This design was run with a modified .lib file in place of the original IHP SG13G2 PDK's. Gate delays, capacitances and power were changed (see the excerpt below), so these are not the results of the original IHP SG13G2. The PDK's .lef, .gds and wire RC files are unchanged.

[src/rtl/get_num.sv]
// rtl/get_num.sv - Huffman front-end digit frequency counter (ten per-digit occurrence counters)
// Optional build macro: GET_NUM_SATURATE_EN (counters saturate instead of wrapping).
module get_num #(
    parameter int                DATA_W   = 4,
    parameter int                CNT_W    = 8,
    parameter logic [DATA_W-1:0] END_CODE = 4'hF
) (
    input  logic              Clk_in,
    input  logic              nRst,
    input  logic              Start,
    input  logic [DATA_W-1:0] Data_in,
    output logic [CNT_W-1:0]  Num0,
    output logic [CNT_W-1:0]  Num1,
    output logic [CNT_W-1:0]  Num2,
    output logic [CNT_W-1:0]  Num3,
    output logic [CNT_W-1:0]  Num4,
    output logic [CNT_W-1:0]  Num5,
    output logic [CNT_W-1:0]  Num6,
    output logic [CNT_W-1:0]  Num7,
    output logic [CNT_W-1:0]  Num8,
    output logic [CNT_W-1:0]  Num9
);

    localparam int NUM_SYM = 10;

    typedef enum logic [1:0] {
        IDLE  = 2'd0,
        ARM   = 2'd1,
        COUNT = 2'd2,
        DONE  = 2'd3
    } state_t;

    state_t state;
    state_t next_state;

    logic clr_all;
    logic cnt_en;

    logic [CNT_W-1:0]   cnt     [NUM_SYM];
    logic [NUM_SYM-1:0] hit;
    logic [NUM_SYM-1:0] blocked;

    always_ff @(posedge Clk_in or negedge nRst) begin
        if (!nRst) begin
            state <= IDLE;
        end else begin
            state <= next_state;
        end
    end

    // The edge on which Start is first seen low in ARM is already a counting edge.
    always_comb begin
        next_state = state;
        clr_all    = 1'b0;
        cnt_en     = 1'b0;
        case (state)
            IDLE: begin
                if (Start) begin
                    clr_all    = 1'b1;
                    next_state = ARM;
                end
            end
            ARM, COUNT: begin
                if (Start) begin
                    clr_all    = 1'b1;
                    next_state = ARM;
                end else begin
                    cnt_en     = 1'b1;
                    next_state = (Data_in == END_CODE) ? DONE : COUNT;
                end
            end
            DONE: begin
                if (Start) begin
                    clr_all    = 1'b1;
                    next_state = ARM;
                end
            end
            default: begin
                next_state = IDLE;
            end
        endcase
    end

    // One-hot symbol decode; codes 10..END_CODE never match a counter.
    always_comb begin
        hit     = '0;
        blocked = '0;
        for (int i = 0; i < NUM_SYM; i++) begin
            hit[i] = cnt_en && (Data_in == DATA_W'(i));
`ifdef GET_NUM_SATURATE_EN
            blocked[i] = &cnt[i];
`else
            blocked[i] = 1'b0;
`endif
        end
    end

    always_ff @(posedge Clk_in or negedge nRst) begin
        if (!nRst) begin
            for (int i = 0; i < NUM_SYM; i++) begin
                cnt[i] <= '0;
            end
        end else if (clr_all) begin
            for (int i = 0; i < NUM_SYM; i++) begin
                cnt[i] <= '0;
            end
        end else begin
            for (int i = 0; i < NUM_SYM; i++) begin
                if (hit[i] && !blocked[i]) begin
                    cnt[i] <= cnt[i] + CNT_W'(1);
                end
            end
        end
    end

    assign Num0 = cnt[0];
    assign Num1 = cnt[1];
    assign Num2 = cnt[2];
    assign Num3 = cnt[3];
    assign Num4 = cnt[4];
    assign Num5 = cnt[5];
    assign Num6 = cnt[6];
    assign Num7 = cnt[7];
    assign Num8 = cnt[8];
    assign Num9 = cnt[9];

endmodule

[config.mk]
export PLATFORM = ihp-sg13g2
export DESIGN_NAME = get_num
export DESIGN_NICKNAME = d
export VERILOG_FILES = /design/src/rtl/get_num.sv
export SDC_FILE = /design/constraint.sdc
export NUM_CORES = 1
export LEC_CHECK = 0
export ABC_CLOCK_PERIOD_IN_PS = 1700
export BUFFER_PORTS_ARGS = -buffer_cell sg13g2_buf_2
export CAP_MARGIN = 5
export CORE_ASPECT_RATIO = 1.25
export CORE_MARGIN = 24
export CORE_UTILIZATION = 35
export DETAILED_ROUTE_END_ITERATION = 8
export GPL_TIMING_DRIVEN = 0
export LIB_FILES = /design/modified/sg13g2_stdcell_typ_1p20V_25C.lib
export MAX_ROUTING_LAYER = Metal4
export SETUP_SLACK_MARGIN = 0.02
export SLEW_MARGIN = 0
export SYNTH_ARGS = -nofsm -noshare
export SYNTH_HDL_FRONTEND = slang
export SYNTH_SLANG_ARGS = --single-unit
[constraint.sdc]
create_clock -name Clk_in -period 1.7 [get_ports Clk_in]
set_clock_uncertainty 0.1 [all_clocks]
set_input_delay 0.34 -clock Clk_in [delete_from_list [all_inputs] [get_ports Clk_in]]
set_output_delay 0.34 -clock Clk_in [all_outputs]
set_load 0.02 [all_outputs]
[ihp-sg13g2_excerpts/config.mk]
# From ihp-sg13g2/config.mk (excerpt)
# The design's config.mk overrides what is set with ?=.
export DONT_USE_CELLS += \
sg13g2_lgcp_1 \
sg13g2_sighold \
sg13g2_slgcp_1 \
sg13g2_dfrbp_2
export IO_PLACER_V ?= Metal2
export IO_PLACER_H ?= Metal3
export MIN_ROUTING_LAYER    ?= Metal2
export MAX_ROUTING_LAYER    ?= Metal5
[ihp-sg13g2_excerpts/tech.lef]
# From ihp-sg13g2/lef/sg13g2_tech.lef (excerpt)
LAYER Metal2
  TYPE ROUTING ;
  DIRECTION VERTICAL ;
  PITCH 0.48 ;
  WIDTH 0.20 ;
END Metal2
LAYER Metal3
  TYPE ROUTING ;
  DIRECTION HORIZONTAL ;
  PITCH 0.42 ;
  WIDTH 0.20 ;
END Metal3
LAYER Metal4
  TYPE ROUTING ;
  DIRECTION VERTICAL ;
  PITCH 0.48 ;
  WIDTH 0.20 ;
END Metal4
LAYER Metal5
  TYPE ROUTING ;
  DIRECTION HORIZONTAL ;
  PITCH 0.42 ;
  WIDTH 0.20 ;
END Metal5
# From ihp-sg13g2/lef/sg13g2_stdcell.lef (excerpt)
SITE CoreSite
  CLASS CORE ;
  SIZE 0.48 BY 3.78 ;
END CoreSite
[ihp-sg13g2_excerpts/setRC.tcl]
# From ihp-sg13g2/setRC.tcl (excerpt)
# kohm/um and pF/um, for estimates until the routed wires are extracted.
set_layer_rc -layer Metal2 -resistance 2.53519E-03 -capacitance 1.69121E-04
set_layer_rc -layer Metal3 -resistance 1.54329E-03 -capacitance 1.82832E-04
set_layer_rc -layer Metal4 -resistance 6.31424E-04 -capacitance 1.66454E-04
set_layer_rc -layer Metal5 -resistance 6.84051E-04 -capacitance 8.57431E-05
set_wire_rc -signal -resistance 2.07259E-03 -capacitance 1.73072E-04
set_wire_rc -clock -resistance 2.48603E-03 -capacitance 1.44812E-04
[ihp-sg13g2_excerpts/modified/cells.lib]
/* Modified .lib (not the original IHP SG13G2 values) */
/* An excerpt, not the whole library; the values are the modified ones that the flow read. Cells:
   for some kinds of gate, the type with the most total area after synthesis of run 1. It also
   covers part of the worst setup path after synthesis of run 1. Delay tables are given for some
   arcs of that path, cut to the rows and columns near its slews and loads. The other tables are
   samples, cut to their first index points. Other cells, attributes and tables are omitted. */
/* /design/modified/sg13g2_stdcell_typ_1p20V_25C.lib (modified) */
library (sg13g2_stdcell_typ_1p20V_25C) {
  delay_model : table_lookup;
  capacitive_load_unit (1,pf);
  leakage_power_unit : "1pW";
  time_unit : "1ns";
  voltage_unit : "1V";
  nom_voltage : 1.2;
  power_lut_template (POWER_7x7ds1) {
    variable_1 : input_transition_time;
    variable_2 : total_output_net_capacitance;
  }
  lu_table_template (TIMING_DELAY_7x7ds1) {
    variable_1 : input_net_transition;
    variable_2 : total_output_net_capacitance;
  }
  power_lut_template (passive_POWER_7x1ds1) {
    variable_1 : input_transition_time;
  }
  cell (sg13g2_a21oi_1) {
    area : 9.072;
    cell_leakage_power : 277.034;
    pin (Y) {
      direction : "output";
      function : "!((A1*A2)+B1)";
      timing () {
        related_pin : "A2";
        timing_sense : negative_unate;
        timing_type : combinational;
        cell_rise (TIMING_DELAY_7x7ds1) {
          index_1 ("0.0186, 0.0966");
          index_2 ("0.001, 0.0234, 0.039");
          values ( \
            "0.0450553, 0.15289, 0.226974", \
            "0.0681621, 0.180102, 0.254302" \
          );
        }
      }
    }
    pin (A1) {
      direction : "input";
      capacitance : 0.00319476;
    }
    pin (A2) {
      direction : "input";
      capacitance : 0.00323246;
    }
    pin (B1) {
      direction : "input";
      capacitance : 0.00305099;
    }
  }
  cell (sg13g2_and4_1) {
    area : 14.5152;
    cell_leakage_power : 350.91;
    pin (X) {
      direction : "output";
      function : "(A*B*C*D)";
      timing () {
        related_pin : "A";
        timing_sense : positive_unate;
        timing_type : combinational;
        cell_rise (TIMING_DELAY_7x7ds1) {
          index_1 ("0.0186, 0.0966, 0.174");
          index_2 ("0.001, 0.0234, 0.039");
          values ( \
            "0.0955777, 0.165186, 0.203463", \
            "0.120842, 0.191027, 0.229236", \
            "0.141477, 0.212432, 0.250895" \
          );
        }
      }
    }
    pin (A) {
      direction : "input";
      capacitance : 0.00303331;
    }
    pin (B) {
      direction : "input";
      capacitance : 0.00319461;
    }
    pin (C) {
      direction : "input";
      capacitance : 0.00318872;
    }
    pin (D) {
      direction : "input";
      capacitance : 0.00319891;
    }
  }
  cell (sg13g2_buf_8) {
    area : 23.5872;
    cell_leakage_power : 872.789;
    pin (X) {
      direction : "output";
      function : "A";
      timing () {
        related_pin : "A";
        timing_sense : positive_unate;
        timing_type : combinational;
        cell_fall (TIMING_DELAY_7x7ds1) {
          index_1 ("0.0186, 0.0966");
          index_2 ("0.001, 0.1872");
          values ( \
            "0.0857355, 0.174874", \
            "0.136269, 0.227053" \
          );
        }
      }
    }
    pin (A) {
      direction : "input";
      capacitance : 0.0101076;
    }
  }
  cell (sg13g2_dfrbpq_1) {
    area : 48.9888;
    cell_leakage_power : 1163.98;
    pin (Q) {
      direction : "output";
      function : "IQ";
      timing () {
        related_pin : "CLK";
        timing_sense : non_unate;
        timing_type : rising_edge;
        cell_rise (TIMING_DELAY_7x7ds1) {
          index_1 ("0.0186, 0.0966, 0.174");
          index_2 ("0.001, 0.0234");
          values ( \
            "0.131302, 0.186107", \
            "0.162862, 0.21815", \
            "0.184424, 0.23961" \
          );
        }
      }
    }
    pin (CLK) {
      direction : "input";
      capacitance : 0.00337901;
      internal_power () {
        rise_power (passive_POWER_7x1ds1) {
          index_1 ("0.0186, 0.0966");
          values ( \
            "0.013919, 0.0134322" \
          );
        }
      }
    }
    pin (D) {
      direction : "input";
      capacitance : 0.00173194;
    }
    pin (RESET_B) {
      direction : "input";
      capacitance : 0.00620573;
    }
    ff (IQ,IQN) {
      clear : "RESET_B'";
      clocked_on : "CLK";
      next_state : "D";
    }
  }
  cell (sg13g2_inv_1) {
    area : 5.4432;
    cell_leakage_power : 125.376;
    pin (Y) {
      direction : "output";
      function : "!(A)";
      timing () {
        related_pin : "A";
        timing_sense : negative_unate;
        timing_type : combinational;
        cell_rise (TIMING_DELAY_7x7ds1) {
          index_1 ("0.0186, 0.0966");
          index_2 ("0.001, 0.0234");
          values ( \
            "0.0162461, 0.0670686", \
            "0.0314684, 0.100629" \
          );
        }
      }
    }
    pin (A) {
      direction : "input";
      capacitance : 0.00326889;
    }
  }
  cell (sg13g2_mux2_1) {
    area : 18.144;
    cell_leakage_power : 369.509;
    pin (X) {
      direction : "output";
      function : "(!S*A0)+(S*A1)";
      timing () {
        related_pin : "A0";
        timing_sense : positive_unate;
        timing_type : combinational;
        cell_rise (TIMING_DELAY_7x7ds1) {
          index_1 ("0.0186, 0.0966, 0.174");
          index_2 ("0.001, 0.0234");
          values ( \
            "0.0723191, 0.136964", \
            "0.104828, 0.169777", \
            "0.12695, 0.192716" \
          );
        }
      }
    }
    pin (A0) {
      direction : "input";
      capacitance : 0.00278055;
    }
    pin (A1) {
      direction : "input";
      capacitance : 0.00288461;
    }
    pin (S) {
      direction : "input";
      capacitance : 0.00505031;
    }
  }
  cell (sg13g2_nand2_1) {
    area : 7.2576;
    cell_leakage_power : 108.869;
    pin (Y) {
      direction : "output";
      function : "!(A*B)";
    }
    pin (A) {
      direction : "input";
      capacitance : 0.0032611;
    }
    pin (B) {
      direction : "input";
      capacitance : 0.00336528;
    }
  }
  cell (sg13g2_nand3b_1) {
    area : 12.7008;
    pin (Y) {
      direction : "output";
      function : "!(!A_N*B*C)";
      timing () {
        related_pin : "A_N";
        timing_sense : positive_unate;
        timing_type : combinational;
        cell_fall (TIMING_DELAY_7x7ds1) {
          index_1 ("0.0186, 0.0966");
          index_2 ("0.001, 0.0234, 0.039");
          values ( \
            "0.0578726, 0.162683, 0.233607", \
            "0.0818588, 0.186684, 0.257811" \
          );
        }
      }
    }
    pin (A_N) {
      direction : "input";
      capacitance : 0.00251149;
    }
    pin (B) {
      direction : "input";
      capacitance : 0.00335959;
    }
    pin (C) {
      direction : "input";
      capacitance : 0.00337852;
    }
  }
  cell (sg13g2_nor2_1) {
    area : 7.2576;
    cell_leakage_power : 162.53;
    pin (Y) {
      direction : "output";
      function : "!(A+B)";
      timing () {
        related_pin : "A";
        timing_sense : negative_unate;
        timing_type : combinational;
        cell_rise (TIMING_DELAY_7x7ds1) {
          index_1 ("0.0186, 0.0966, 0.174");
          index_2 ("0.001, 0.0234");
          values ( \
            "0.0444648, 0.183292", \
            "0.0695472, 0.216282", \
            "0.0831761, 0.245068" \
          );
        }
      }
      internal_power () {
        related_pin : "B";
        rise_power (POWER_7x7ds1) {
          index_1 ("0.0186, 0.0966");
          index_2 ("0.001, 0.0234");
          values ( \
            "0.00309172, 0.00367", \
            "0.00297626, 0.00331942" \
          );
        }
      }
    }
    pin (A) {
      direction : "input";
      capacitance : 0.0031319;
    }
    pin (B) {
      direction : "input";
      capacitance : 0.00300663;
    }
  }
  cell (sg13g2_o21ai_1) {
    area : 9.072;
    cell_leakage_power : 167.165;
    pin (Y) {
      direction : "output";
      function : "!((A1+A2)*B1)";
      timing () {
        related_pin : "A1";
        timing_sense : negative_unate;
        timing_type : combinational;
        cell_rise (TIMING_DELAY_7x7ds1) {
          index_1 ("0.0186, 0.0966");
          index_2 ("0.001, 0.0234, 0.039");
          values ( \
            "0.0608258, 0.203501, 0.301195", \
            "0.086767, 0.232989, 0.330942" \
          );
        }
      }
    }
    pin (A1) {
      direction : "input";
      capacitance : 0.00448416;
    }
    pin (A2) {
      direction : "input";
      capacitance : 0.004443;
    }
    pin (B1) {
      direction : "input";
      capacitance : 0.00426881;
    }
  }
  cell (sg13g2_or3_1) {
    area : 12.7008;
    cell_leakage_power : 169.473;
    pin (X) {
      direction : "output";
      function : "(A+B+C)";
      timing () {
        related_pin : "C";
        timing_sense : positive_unate;
        timing_type : combinational;
        cell_fall (TIMING_DELAY_7x7ds1) {
          index_1 ("0.0186, 0.0966, 0.174");
          index_2 ("0.001, 0.0234");
          values ( \
            "0.148685, 0.247315", \
            "0.186523, 0.286012", \
            "0.216962, 0.318177" \
          );
        }
      }
    }
    pin (A) {
      direction : "input";
      capacitance : 0.00262017;
    }
    pin (B) {
      direction : "input";
      capacitance : 0.00255291;
    }
    pin (C) {
      direction : "input";
      capacitance : 0.00242711;
    }
  }
  cell (sg13g2_or4_1) {
    area : 14.5152;
    pin (X) {
      direction : "output";
      function : "(A+B+C+D)";
      timing () {
        related_pin : "C";
        timing_sense : positive_unate;
        timing_type : combinational;
        cell_fall (TIMING_DELAY_7x7ds1) {
          index_1 ("0.0186, 0.0966, 0.174");
          index_2 ("0.001, 0.0234");
          values ( \
            "0.219434, 0.333798", \
            "0.253262, 0.368469", \
            "0.281465, 0.397799" \
          );
        }
      }
    }
    pin (A) {
      direction : "input";
      capacitance : 0.00261373;
    }
    pin (B) {
      direction : "input";
      capacitance : 0.00252212;
    }
    pin (C) {
      direction : "input";
      capacitance : 0.00248903;
    }
    pin (D) {
      direction : "input";
      capacitance : 0.00240611;
    }
  }
  cell (sg13g2_xnor2_1) {
    area : 14.5152;
    cell_leakage_power : 280.464;
    pin (Y) {
      direction : "output";
      function : "!(A^B)";
      timing () {
        related_pin : "A";
        timing_sense : non_unate;
        timing_type : combinational;
        cell_rise (TIMING_DELAY_7x7ds1) {
          index_1 ("0.0186, 0.0966, 0.174");
          index_2 ("0.001, 0.0234");
          values ( \
            "0.0495005, 0.169638", \
            "0.0745634, 0.198911", \
            "0.090133, 0.224194" \
          );
        }
      }
      internal_power () {
        related_pin : "B";
        rise_power (POWER_7x7ds1) {
          index_1 ("0.0186, 0.0966");
          index_2 ("0.001, 0.0234");
          values ( \
            "0.00962514, 0.00958514", \
            "0.00921714, 0.0094079" \
          );
        }
      }
    }
    pin (A) {
      direction : "input";
      capacitance : 0.0069148;
    }
    pin (B) {
      direction : "input";
      capacitance : 0.00625862;
    }
  }
}
(results with the modified .lib)
The excerpt's cells in the synthesized netlist of run 1
Instances and area
  dfrbpq_1: number 82, area of all instances 4017.1 um2
  xnor2_1: number 42, area of all instances 609.6 um2
  nor2_1: number 69, area of all instances 500.8 um2
  nand2_1: number 36, area of all instances 261.3 um2
  o21ai_1: number 25, area of all instances 226.8 um2
  a21oi_1: number 19, area of all instances 172.4 um2
  buf_8: number 6, area of all instances 141.5 um2
  nand3b_1: number 11, area of all instances 139.7 um2
  or3_1: number 11, area of all instances 139.7 um2
  mux2_1: number 7, area of all instances 127.0 um2
  or4_1: number 6, area of all instances 87.1 um2
  inv_1: number 11, area of all instances 59.9 um2
  and4_1: number 1, area of all instances 14.5 um2
  other types (14): number 142, area of all instances 1476.9 um2
  total: number 468, area of all instances 7974.3 um2

Worst setup path after synthesis of run 1, arc by arc
OpenSTA, ideal clock, no wires.
Start of the path
  path kind: in2reg
  input arrival: 0.3400 ns
Arcs
  buf_8: timing arc A -> X, edges fall -> fall, input transition 0.0000 ns, fanout 6, load capacitance 0.0266 pF, arc delay 0.0859 ns
  buf_8: timing arc A -> X, edges fall -> fall, input transition 0.0339 ns, fanout 10, load capacitance 0.0307 pF, arc delay 0.1099 ns
  nand3b_1: timing arc A_N -> Y, edges fall -> fall, input transition 0.0374 ns, fanout 3, load capacitance 0.0084 pF, arc delay 0.0982 ns
  or4_1: timing arc C -> X, edges fall -> fall, input transition 0.0776 ns, fanout 3, load capacitance 0.0107 pF, arc delay 0.2949 ns
  or3_1: timing arc C -> X, edges fall -> fall, input transition 0.0881 ns, fanout 1, load capacitance 0.0032 pF, arc delay 0.1921 ns
  a21oi_1: timing arc A2 -> Y, edges fall -> rise, input transition 0.0466 ns, fanout 1, load capacitance 0.0017 pF, arc delay 0.0569 ns
At the end point
  data arrival time: 1.1779 ns
  data required time: 1.4945 ns
  path slack: 0.3166 ns

(results with the modified .lib)
==> results of run 1 <==
[repair_timing]
item	CTS	global route
pin swaps	0	0
gates resized for setup	12	9
endpoints found under the setup margin	56	34
gates cloned	0	0
[final timing paths]
| kind | from | end | slack [ns] |
|---|---|---|---|
| max | Data_in[2] | Num1[3] | 0.05 |
| min | Data_in[1] | Num6[1] | 0.12 |
| max reg2reg | state[0] | Num6[4] | 0.07 |
| min reg2reg | Num0[7] | Num0[7] | 0.17 |
| max in group asynchronous | nRst | Num1[4] | 0.22 |
| min in group asynchronous | nRst | Num3[6] | 0.49 |
[power by group through the flow]
stage,Clock (mW),Combinational [mW],Sequential [mW]
after floorplan,0,0.167,3.35
after global placement,0,0.268,3.36
after detailed placement,0,0.311,3.35
after CTS,2.75,0.338,3.30
after global routing,2.83,0.374,3.30
final,2.72,0.349,3.30
[area by class of cell]
class / count / area, um2 / area share (%)
clock buffers: 17 / 749 / 7.52
clock inverters: 14 / 76.2 / 0.765
flip-flops and latches: 82 / 4020 / 40.3
plain buffers: 31 / 403 / 4.04
repair buffers: 121 / 1080 / 10.9
inverters: 11 / 59.9 / 0.601
multi-input cells: 344 / 3580 / 35.9
[layer usage]
metal	share of wire (%)	wire (um)
Metal2	55	10800
Metal4	2.0	393
Metal3	43	8500
Metal5	0	0
[synthesized netlist by cell type, types with 7 or more instances]
cell type  number  area share [%]
o21ai_1        25             2.8
xnor2_1        42             7.6
or3_1          11             1.8
buf_2           7            0.80
buf_4           8             1.5
inv_1          11            0.75
nor3_1         19             2.2
nor4_1         30             4.1
buf_1          10            0.91
nor2b_1         7            0.80
nand2_1        36             3.3
nand4_1        23             3.1
nand3b_1       11             1.8
nor2_1         69             6.3
nand3_1        12             1.4
xor2_1          7             1.3
a21oi_1        19             2.2
mux2_1          7             1.6
dfrbpq_1       82              50
nand2b_1       12             1.4
[logic make-up (layout without fill, tap and decap cells)]
family	Yosys count	count (layout)	synth area share, %
simple gates	243	243	28.3
flops	82	82	50.4
xor+xnor	49	49	8.92
compound gates	45	45	5.16
buf+inv	42	194	5.69
mux	7	7	1.59
[critical path, cell delays in order]
cell and delay (ns):
buf_2 0.14, or2_1 0.23, buf_4 0.16, buf_2 0.20, buf_4 0.17, buf_1 0.23, nor4_1 0.24, xnor2_1 0.13
nor2_1 0.06
[state kept, by name (all words and copies together) (netlist names)]
signal / flops
Num0: 8
Num1: 8
Num2: 8
Num3: 8
Num4: 8
Num5: 8
Num6: 8
Num7: 8
Num8: 8
Num9: 8
state: 2
[layout by cell type, fill, tap and decap left out]
master    instances
and4_1            1
nand2_1          36
buf_4             9
nor2b_1           7
nor4_2            8
nand2b_1         12
nand4_1          23
nor3_1           18
a21o_1            1
nor2_1           69
or4_1             6
nor4_1           24
o21ai_1          25
a21oi_1          19
nand3_1          12
xor2_1            7
nor3_2            1
xnor2_1          42
nand3b_1         11
dfrbpq_1         82
inv_1            25
or2_1             3
buf_2            93
buf_1            41
or3_1            11
and2_1            1
buf_8            10
mux2_1            7
buf_16           16
[stage by stage]
step                      TNS (ns)  total power, mW
after floorplan                  0             3.52
after global placement      -43.38             3.62
after detailed placement    -27.31             3.66
after CTS                        0             6.39
after global routing             0             6.50
final                            0             6.37
==> impl_metrics.toml, run 1 <==
[pwr]
pwr-share-comb_pct = 5.5
internal_power_mw = 5.41
power_density_nw_per_um2 = 639
clkPwrFrac_pct = 42.7
switchingPower_mw = 0.953
power_leakage_nw = 1220
vdd_drop_max_v = 0.0101
swShare_pct = 15.0
power_frac_seq_pct = 51.8

[synth]
yosys_warnings = 1
ys_types = 27
syn-num-nets = 475
netlist_area_um2 = 7970
syn_avg_cell_area_um2 = 17.0
synth-seq-cells = 82
synthCells = 468
ys_seq_area_share_pct = 50.4
synth-main-ff-cell = "dfrbpq_1"

[grt]
grt_max_degree = 17
grt_pass1_wl_um = 29800
antenna_found_initial = 0
grt_pass1_vias = 4021
grt_util_metal2_pct = 17.4
grt-ovfl-total = 0
grt-busiest-layer = "Metal2"
use_metal4_pct = 0.0444
use_metal3_pct = 10.1
grt_usage_pct = 9.28

[final_layout]
nets = 615
layout-drive-gt1-share_pct = 22.1
fillCellCount = 1295
fin_util_pct = 45.4
final_area_um2 = 9960
area_delta_synth_final_pct = 24.9
num_antenna_cells = 0
instances_no_fill = 620

[place]
post-place-ws_ns = -0.643
dpl_cell_area_um2 = 9000
io_buffer_count = 83
routabilityCongestion = 0.651
dpl.hpwl_um = 15400
dp_cells = 589

[floorplan]
start_util_pct = 36.4
rows = 43
die_w_um = 183
die_area_um2 = 39700
num_tap_cells = 0
io_pins = 87
die-height_um = 217
fp.coreArea_um2 = 21900

[outcome]
violations = "max-fanout violations"
status = "complete, but fails checks"

[sta]
drv_slew = 0
finalCriticalPeriod_ns = 1.65
grt_setup_unrepaired = "false"
whs_ns = 0.115
slew_headroom_pct = 82.6
setup_viol = 0
clock.fmax_mhz = 608
finalCritPeriodShare_pct = 96.8
fin_ws_ns = 0.0544
drv_fanout = 1
worstMarginPinSlew_ns = 0.435
finalHoldViolCount = 0

[cts]
root_buffer = "buf_8"
clk_path_buf_depth = 2
cts_setup_buffers = 0
clk_pin_slew_ns = 0.05
h-tree-depth = 4
cts_tree = "done"
numCtsBuffers = 17
cts_hold_buffers = 0
insertion_delay_ns = 0.46
cts_num_sinks = 82

[worst_setup_path]
path_class = "in2reg"
crit_fanout = 8
cp.arrival_ns = 1.89
endpoint_kind = "flop"
cp.required_ns = 1.94
crit_path_start_kind = "input port"
r2r_cells = 10

[routing]
drtIter0Drc = 231
wl_per_cell_um = 31.7
vias = 3942
first_pass_iters = 4
drc = 0
avgViaCountPerCell = 6.36
wl_um = 19700
postRouteAntennaNets = 0

[worst_hold_path]
hold_path_depth = 5
hold_class = "in2reg"

[flow_run]
maxCapViolations = 0
Note: power is estimated with default switching activity, not from simulation.
==> run 2, diff against run 1 <==
==> constraint.sdc (replaced) <==
create_clock -name Clk_in -period 1.7 [get_ports Clk_in]
set_clock_uncertainty 0.1 [all_clocks]
set_input_delay 0.255 -clock Clk_in [delete_from_list [all_inputs] [get_ports Clk_in]]
set_output_delay 0.255 -clock Clk_in [all_outputs]
set_load 0.02 [all_outputs]
(results with the modified .lib)
==> impl_metrics.toml, run 2 (synthesis gave the netlist of run 1 again) <==
[outcome]
status = "complete, but fails checks"
violations = "max-fanout violations"

[routing]
wl_metal3_um = 8530
drc = 0
wl_per_cell_um = 31.7
metal2_length_um = 10500
postRouteAntennaNets = 0
drtIter0Drc = 211
first_pass_iters = 4
avgViaCountPerCell = 6.38
vias = 3955
wl_um = 19600
route.metal4.wl_um = 661

[sta]
grt_setup_unrepaired = "false"
drv_slew = 0
worstMarginPinSlew_ns = 0.434
setup_viol = 0
drv_fanout = 1
clock.fmax_mhz = 615
fin_ws_ns = 0.0746
finalCriticalPeriod_ns = 1.63
whs_ns = 0.0308
slew_headroom_pct = 82.7
finalCritPeriodShare_pct = 95.6
finalHoldViolCount = 0

[cts]
numCtsBuffers = 17
cts_tree = "done"
cts_hold_buffers = 0
insertion_delay_ns = 0.46
root_buffer = "buf_8"
cts_num_sinks = 82
clk_pin_slew_ns = 0.05
cts_setup_buffers = 0
h-tree-depth = 4
clk_path_buf_depth = 2

[floorplan]
rows = 43
fp.coreArea_um2 = 21900
die_area_um2 = 39700
die-height_um = 217
start_util_pct = 36.4
num_tap_cells = 0
die_w_um = 183
io_pins = 87

[worst_setup_path]
crit_fanout = 8
endpoint_kind = "flop"
critPathTopFamily = "buffers and inverters"
path_class = "reg2reg"
crit_path_start_kind = "flop"
worst-path-buf-inv = 6
cp_slowest_stage_delay_ns = 0.24
path_cells = "xnor2_1 > buf_4 > buf_8 > buf_8 > buf_8 > buf_8 > buf_4 > nor4_1 > nand2_1 > o21ai_1"
cpMaxStageDelayCell = "nor4_1"
cp.required_ns = 1.95
cp_common_cell = "buf_8"
cp.arrival_ns = 1.88
r2r_slack_ns = 0.07

[final_layout]
fillCellCount = 1295
layout-drive-gt1-share_pct = 21.9
fin_util_pct = 45.4
instances_no_fill = 620
num_antenna_cells = 0
layout_common_cells = "buf_2, dfrbpq_1, nor2_1, buf_1, xnor2_1"
layout_commonest_cell = "buf_2"
nets = 615
regArea_um2 = 4020
area_delta_synth_final_pct = 24.9
multi_input_area_um2 = 3580

[worst_hold_path]
hold_class = "in2reg"

[grt]
grt_pass1_wl_um = 29700
grt_max_degree = 17
antenna_found_initial = 0
grt-ovfl-total = 0
grt_pass1_vias = 4019
grt_usage_pct = 9.27

[place]
routabilityCongestion = 0.651
post-place-ws_ns = -0.643
io_buffer_count = 83
dpl.hpwl_um = 15400
dp_cells = 589

[pwr]
power_leakage_nw = 1220
vdd_drop_max_v = 0.0101
power_density_nw_per_um2 = 639

[flow_run]
maxCapViolations = 0
## run 2: changes by cell type in the layout (fill, tap and decap cells not counted)
cell / change
buf_1: +1
buf_2: -1
## run 2: repair_timing
item / 4_1_cts / 5_1_grt
pin swaps: 0 / 0
gates resized for setup: 11 / 9
hold endpoints to repair: 0 / 0
endpoints found under the setup margin: 55 / 29
## run 2: area by class of cell
type,instances,share of cell area [%]
clock inverter,14,0.765
multi-input combinational,344,35.9
timing repair buffer,121,10.8
inverter,11,0.601
sequential,82,40.3
clock buffer,17,7.52
buffer,31,4.04
## run 2: per-stage QoR
step                power (mW)  cell area, um2  TNS (ns)
global route              6.50            9960         0
detailed placement        3.66            9000    -23.26
global placement          3.62            8730    -36.41
CTS                       6.38            9890         0
finish                    6.36            9960         0
floorplan                 3.52            7970         0
## run 2: path summary, 6_finish.rpt
path,from,endpoint,cells after the start
setup reg to reg,state[0],Num6[4],10
max in group asynchronous,nRst,Num1[4],5
min in group asynchronous,nRst,Num3[6],3
setup / recovery,state[0],Num6[4],10
hold reg to reg,Num0[7],Num0[7],2
hold / removal,Data_in[1],Num6[1],5
## run 2: tightest hold or removal path: stages
cell and delay, ns:
buf_8 0.09, nand3b_1 0.06, nor3_1 0.05, xnor2_1 0.07, nor2_1 0.03
## run 2: metal layers
metal / GRT usage, % / vias to the layer above / share of wire, %
Metal3: 10.1 / 81 / 43
Metal4: 0.0444 / 0 / 3.4
Metal5: - / - / 0
Metal1: - / 1991 / -
Metal2: 17.4 / 1883 / 53
## run 2: power by group
part           internal (mW)  switching (mW)
combinational          0.156           0.192
sequential              3.29          0.0120
clock                   1.97           0.748
